===== config.mk =====
export PLATFORM = asap7
export DESIGN_NAME = zicsr_access_ctrl
export DESIGN_NICKNAME = d
export VERILOG_FILES = /design/src/rtl/zicsr_access_ctrl.sv
export SDC_FILE = /design/constraint.sdc
export NUM_CORES = 1
export LEC_CHECK = 0
export BUFFER_PORTS_ARGS = -buffer_cell BUFx3_ASAP7_75t_R
export CORE_MARGIN = 1
export CORE_UTILIZATION = 52
export CORNER = TC
export CTS_CLUSTER_SIZE = 20
export DETAILED_ROUTE_END_ITERATION = 7
export PLACE_DENSITY = 0.8
export RECOVER_POWER = 50
export SLEW_MARGIN = 40
export SYNTH_ARGS = -nofsm -noshare
export SYNTH_HDL_FRONTEND = slang
export SYNTH_SLANG_ARGS = --single-unit

===== constraint.sdc =====
# times in ps, capacitances in fF
create_clock -name clk -period 260 [get_ports clk]
set_clock_uncertainty 5 [all_clocks]
set_input_delay 26 -clock clk [delete_from_list [all_inputs] [get_ports clk]]
set_output_delay 26 -clock clk [all_outputs]
set_load 2 [all_outputs]

===== src/rtl/zicsr_access_ctrl.sv =====
// Machine-level Zicsr CSR file with a read/modify/write/respond sequencer.
// Trap-side writes take priority over pipeline requests while idle.
module zicsr_access_ctrl #(
  parameter int unsigned     XLEN   = 32,
  parameter logic [XLEN-1:0] HARTID = '0
) (
  input  logic            clk,
  input  logic            reset,
  input  logic            req_valid,
  output logic            req_ready,
  input  logic [1:0]      req_op,
  input  logic [11:0]     req_addr,
  input  logic [XLEN-1:0] req_wdata,
  input  logic            req_src_zero,
  output logic            rsp_valid,
  input  logic            rsp_ready,
  output logic [XLEN-1:0] rsp_rdata,
  output logic            rsp_illegal,
  input  logic            trap_valid,
  output logic            trap_ready,
  input  logic [11:0]     trap_addr,
  input  logic [XLEN-1:0] trap_wdata,
  output logic [XLEN-1:0] mstatus_o,
  output logic [XLEN-1:0] mtvec_o,
  output logic            busy
);

  localparam int unsigned    AW           = 12;
  localparam logic [AW-1:0]  ADDR_USTATUS = 12'h000;
  localparam logic [AW-1:0]  ADDR_MSTATUS = 12'h300;
  localparam logic [AW-1:0]  ADDR_MTVEC   = 12'h305;
  localparam logic [AW-1:0]  ADDR_MHARTID = 12'hF14;
  localparam logic [1:0]     OP_ILL       = 2'b00;
  localparam logic [1:0]     OP_RW        = 2'b01;
  localparam logic [1:0]     OP_RS        = 2'b10;
  localparam logic [XLEN-1:0] MSTATUS_RST = XLEN'(32'h0000_1880);
  localparam logic [XLEN-1:0] MTVEC_MASK  = ~XLEN'(2);

  typedef enum logic [1:0] {S_IDLE, S_READ, S_WRITE, S_RESP} state_e;

  state_e          state_q, state_d;
  logic [1:0]      op_q;
  logic [AW-1:0]   addr_q;
  logic [XLEN-1:0] wdata_q;
  logic            src_zero_q;
  logic [XLEN-1:0] old_q;
  logic            ill_q;
  logic [XLEN-1:0] mstatus_q;
  logic [XLEN-1:0] mtvec_q;

  logic            csr_exists, csr_writable;
  logic [XLEN-1:0] csr_rdval, new_val;
  logic            do_write, illegal;
  logic            accept, capture, commit, trap_we;

  // Address decode of the latched request; mtvec is write-only and reads as zero.
  always_comb begin
    csr_exists   = 1'b0;
    csr_writable = 1'b0;
    csr_rdval    = '0;
    unique case (addr_q)
      ADDR_USTATUS: csr_exists = 1'b1;
      ADDR_MSTATUS: begin
        csr_exists   = 1'b1;
        csr_writable = 1'b1;
        csr_rdval    = mstatus_q;
      end
      ADDR_MTVEC: begin
        csr_exists   = 1'b1;
        csr_writable = 1'b1;
      end
      ADDR_MHARTID: begin
        csr_exists = 1'b1;
        csr_rdval  = HARTID;
      end
      default: ;
    endcase
  end

  assign do_write = (op_q == OP_RW) | ~src_zero_q;
  assign illegal  = (op_q == OP_ILL) | ~csr_exists | (do_write & ~csr_writable);

  always_comb begin
    new_val = wdata_q;
    if (op_q == OP_RS)      new_val = old_q | wdata_q;
    else if (op_q != OP_RW) new_val = old_q & ~wdata_q;
  end

  always_ff @(posedge clk or negedge reset) begin
    if (!reset) state_q <= S_IDLE;
    else        state_q <= state_d;
  end

  always_comb begin
    state_d    = state_q;
    req_ready  = 1'b0;
    trap_ready = 1'b0;
    accept     = 1'b0;
    capture    = 1'b0;
    commit     = 1'b0;
    trap_we    = 1'b0;
    unique case (state_q)
      S_IDLE: begin
        trap_ready = 1'b1;
        req_ready  = ~trap_valid;
        if (trap_valid) begin
          trap_we = 1'b1;
        end else if (req_valid) begin
          accept  = 1'b1;
          state_d = S_READ;
        end
      end
      S_READ: begin
        capture = 1'b1;
        state_d = S_WRITE;
      end
      S_WRITE: begin
        commit  = do_write & ~ill_q;
        state_d = S_RESP;
      end
      S_RESP: if (rsp_ready) state_d = S_IDLE;
      default: state_d = S_IDLE;
    endcase
  end

  // Request latch, old-value capture and CSR storage.
  always_ff @(posedge clk or negedge reset) begin
    if (!reset) begin
      op_q       <= OP_ILL;
      addr_q     <= '0;
      wdata_q    <= '0;
      src_zero_q <= 1'b0;
      old_q      <= '0;
      ill_q      <= 1'b0;
      mstatus_q  <= MSTATUS_RST;
      mtvec_q    <= '0;
    end else begin
      if (accept) begin
        op_q       <= req_op;
        addr_q     <= req_addr;
        wdata_q    <= req_wdata;
        src_zero_q <= req_src_zero;
      end
      if (capture) begin
        old_q <= illegal ? '0 : csr_rdval;
        ill_q <= illegal;
      end
      if (trap_we) begin
        if (trap_addr == ADDR_MSTATUS)    mstatus_q <= trap_wdata;
        else if (trap_addr == ADDR_MTVEC) mtvec_q   <= trap_wdata & MTVEC_MASK;
      end
      if (commit) begin
        if (addr_q == ADDR_MSTATUS)    mstatus_q <= new_val;
        else if (addr_q == ADDR_MTVEC) mtvec_q   <= new_val & MTVEC_MASK;
      end
    end
  end

  assign rsp_valid   = (state_q == S_RESP);
  assign rsp_rdata   = old_q;
  assign rsp_illegal = ill_q;
  assign busy        = (state_q != S_IDLE);
  assign mstatus_o   = mstatus_q;
  assign mtvec_o     = mtvec_q;

endmodule

==> results.md <==
* Layout Nets at roughly 1500
* Share of layout cells above drive strength 1 at 50.2%
* Worst path arrival time at roughly 350 ps
* Critical path fanouts, max at 7
* Hold depth at 5
* Final setup fails at 107
* Max cap viols at 0
* Clock Latency Late Sink at between 80 and 90 ps
* Post-detail-place hpwl at around 2400 µm
* Max Slew Vio Count at 0
* Power share of the combinational group at about half
* Failing checks: negative setup slack
* Leading cell type in the layout, fill and taps excluded: BUFx3
* R2r endpoint: mtvec_o[8]$_DFF_PN0_
* Area delta synth->final at 39.1%
* H-tree Lvls at 4
* Switching portion of total power at between 30 and 40%
* Critical Path Source Type: register
* Vias per cell at about 7.4
* Distinct cells, synth at 31
* Die Span Y at between 15 and 20 µm
* Hold Path End: wdata_q[5]$_DFFE_PN0P_
* Post-synthesis compound-gate area fraction at between 30 and 40%
* Worst Path Required at between 300 and 400 ps
* Die Wd at approximately 18 µm
* Main combinational cell family by area after synthesis: compound AO/OA/AOI/OAI gates
* Worst slew pin tran at slightly below 200 ps
* FFs w/ async S/R, synth at 100%
* Overall Global Routing Usage at between 10% and 20%
* Routability Congestion at between 0.5 and 0.6
* Syn Std Cell Area at about 130 µm²
* Max transition margin at about two fifths
* Internal at 0.00178 W
* Clock sinks at 146
* Wire per inst at roughly 2.5 µm
* R2R cell count at 7
* Register area at about 55 µm²
* Cells after synthesis at approximately 900
* Final hold viol count at 0
* Most frequent cells in the layout: BUFx3, BUFx2, DFFASRHQNx1, TIEHIx1, OA21x2
* Port Buffers at about 200
* YS warnings at 1
* Final Cycle Share at 113%
* Register bit count reported by yosys at around 150
* Pwr/cell area at roughly 15000 nW/µm²
* First-pass GRT wire length at 5460 µm
* Min cycle time layout at 294 ps
* Leakage at approximately 170 nW
* Synth Flop Type: DFFASRHQNx1
* Multi-input combinational cell area at 66.9 µm²
* Xor/xnor cell area share of the yosys netlist at around 3.9%
* R2R Setup Slk at -34 ps
* Syn_area_per_cell at between 0.1 and 0.15 µm²
* Top Ports at 197
* Maximum number of pins on one net before global-route repair at between 40 and 50
* Switching pwr at between 0.001 and 0.0015 W
* CTS Buf Count at 17
* Status: finished, violations left
* F_max at roughly 3.4 GHz
* Fill cells at 1103
* Share of power burned in registers at between 20% and 30%
* Row cnt at 58
* Clock buffer depth at 2
* DIE AREA at roughly 320 µm²
* Clock power frac at between 20 and 25%
* Setup CP Type: register to register
* Worst hold start: req_wdata[5]
* Via count at roughly 12000
* CTS clk-pin slew, worst paths at about 17 ps
* Post-Route Utilization at ~74%
* Overall power at 0.00280 W
* Post-route antenna net violation count at 0
* Simple-gate area share of the yosys netlist at between 10% and 20%
* Adder-cell area share of the yosys netlist at 0%
* Maximum VDD drop at roughly 7.2 mV
* CP Capture Type: register
* CTS tree: done
* Final setup margin at -34.0 ps
* Unrepaired setup endpoints after global routing: yes
* Clk root buf: BUFx4
* Vias in the first global route at 10258
* Total core area at around 250 µm²
* Dpl ws at -22.0 ps
* Inserted Diodes at 0
* DRC viols at 0
* Sequential fraction of the synthesis area at a little over two fifths
* Reg2reg start: state_q[1]$_DFFE_PN0P_
* WL final at 3860 µm
* Hold_ws at roughly 4 ps
* Initial Util at approximately 53%
* Iter 0 DRT Violations at just under 300
* Worst Hold Class: input port to register
* First-pass iteration count of the detailed router at 4
* Global route overflow at 0
==> what timing repair did <==
action,in CTS,in global routing
endpoints found under the hold margin,91,2
pin swaps,4,32
hold buffers,157,2
gates cloned,7,13
gates resized for setup,39,43
endpoints found under the setup margin,104,145
setup buffers,8,9
==> cell families after synthesis <==
group,after synthesis
compound gates,332
buf+inv,204
simple gates,189
flops,146
xor+xnor,32
other cells,1
==> final cells by class <==
class | count | area share (%)
inverter | 120 | 2.85
tap | 116 | 1.83
clock inverter | 10 | 0.497
tie | 146 | 3.45
clock buffer | 22 | 2.20
sequential | 146 | 29.9
multi-input combinational | 554 | 36.2
timing repair buffer | 458 | 23.1
==> metal layers <==
layer / global-route usage [%] / wire (µm)
M2: 29.7 / 1190
M3: 27.6 / 1960
M4: 4.30 / 557
M5: 3.61 / 155
M6: 0 / 0
M7: 0 / 0
==> registers in the layout (all words and copies together), names as in the netlist <==
| signal | cells |
|---|---|
| mtvec_o | 32 |
| mstatus_o | 32 |
| rsp_rdata | 32 |
| rsp_illegal | 1 |
| op_q | 2 |
| src_zero_q | 1 |
| addr_q | 12 |
| wdata_q | 32 |
| state_q | 2 |
==> critical path, stage by stage (launching register included) <==
cell and delay (ps):
DFFASRHQNx1 74, BUFx3 30, INVx2 9, AND3x4 29
AND4x2 52, BUFx6f 28, AO21x1 20, OA21x2 22
==> worst max-delay path by stage <==
stage | from | slack (ps) | end
2_1_floorplan | state_q[1]$_DFFE_PN0P_ | -32 | mstatus_o[1]$_DFF_PN0_
3_3_place_gp | state_q[1]$_DFFE_PN0P_ | -20 | mstatus_o[6]$_DFF_PN0_
3_5_place_dp | state_q[1]$_DFFE_PN0P_ | -22 | mstatus_o[30]$_DFF_PN0_
4_1_cts | state_q[1]$_DFFE_PN0P_ | -28 | mstatus_o[14]$_DFF_PN0_
5_1_grt | state_q[1]$_DFFE_PN0P_ | -38 | mtvec_o[4]$_DFF_PN0_
6_report | state_q[1]$_DFFE_PN0P_ | -34 | mtvec_o[8]$_DFF_PN0_
==> synthesized netlist by cell type, types with 3 or more instances <==
library cell	number	area, µm²
XNOR2x2	29	4.65
NOR2x1	55	4.81
XOR2x2	3	0.481
AO31x2	58	13.5
NAND2x1	35	3.06
AND3x1	7	0.612
INVx1	119	5.21
OA21x2	120	12.2
OR4x1	3	0.306
AND2x2	6	0.525
OAI22x1	32	4.67
AO21x1	111	9.71
BUFx3	15	1.31
OR5x1	60	7.00
AOI21x1	5	0.583
BUFx6f	6	0.875
DFFASRHQNx1	146	55.3
AND4x1	13	1.33
BUFx2	63	4.59
==> power by group through the flow <==
stage | clock, W | sequential [W] | combinational, W
finish | 0.000621 | 0.000826 | 0.00135
global route | 0.000643 | 0.000834 | 0.00140
CTS | 0.000621 | 0.000822 | 0.00127
detailed placement | 0 | 0.000833 | 0.00120
global placement | 0 | 0.000830 | 0.00119
floorplan | 0 | 0.000823 | 0.000962
==> per-stage QoR <==
step	std cells	TNS (ps)	instance area, µm²
final	1572	-2732	185
after CTS	1549	-2234	181
after detailed placement	1346	-1346	162
after global placement	1346	-1124	162
after global routing	1572	-3407	185
after floorplan	1049	-1512	140
Power figures use the tool's default switching activity.
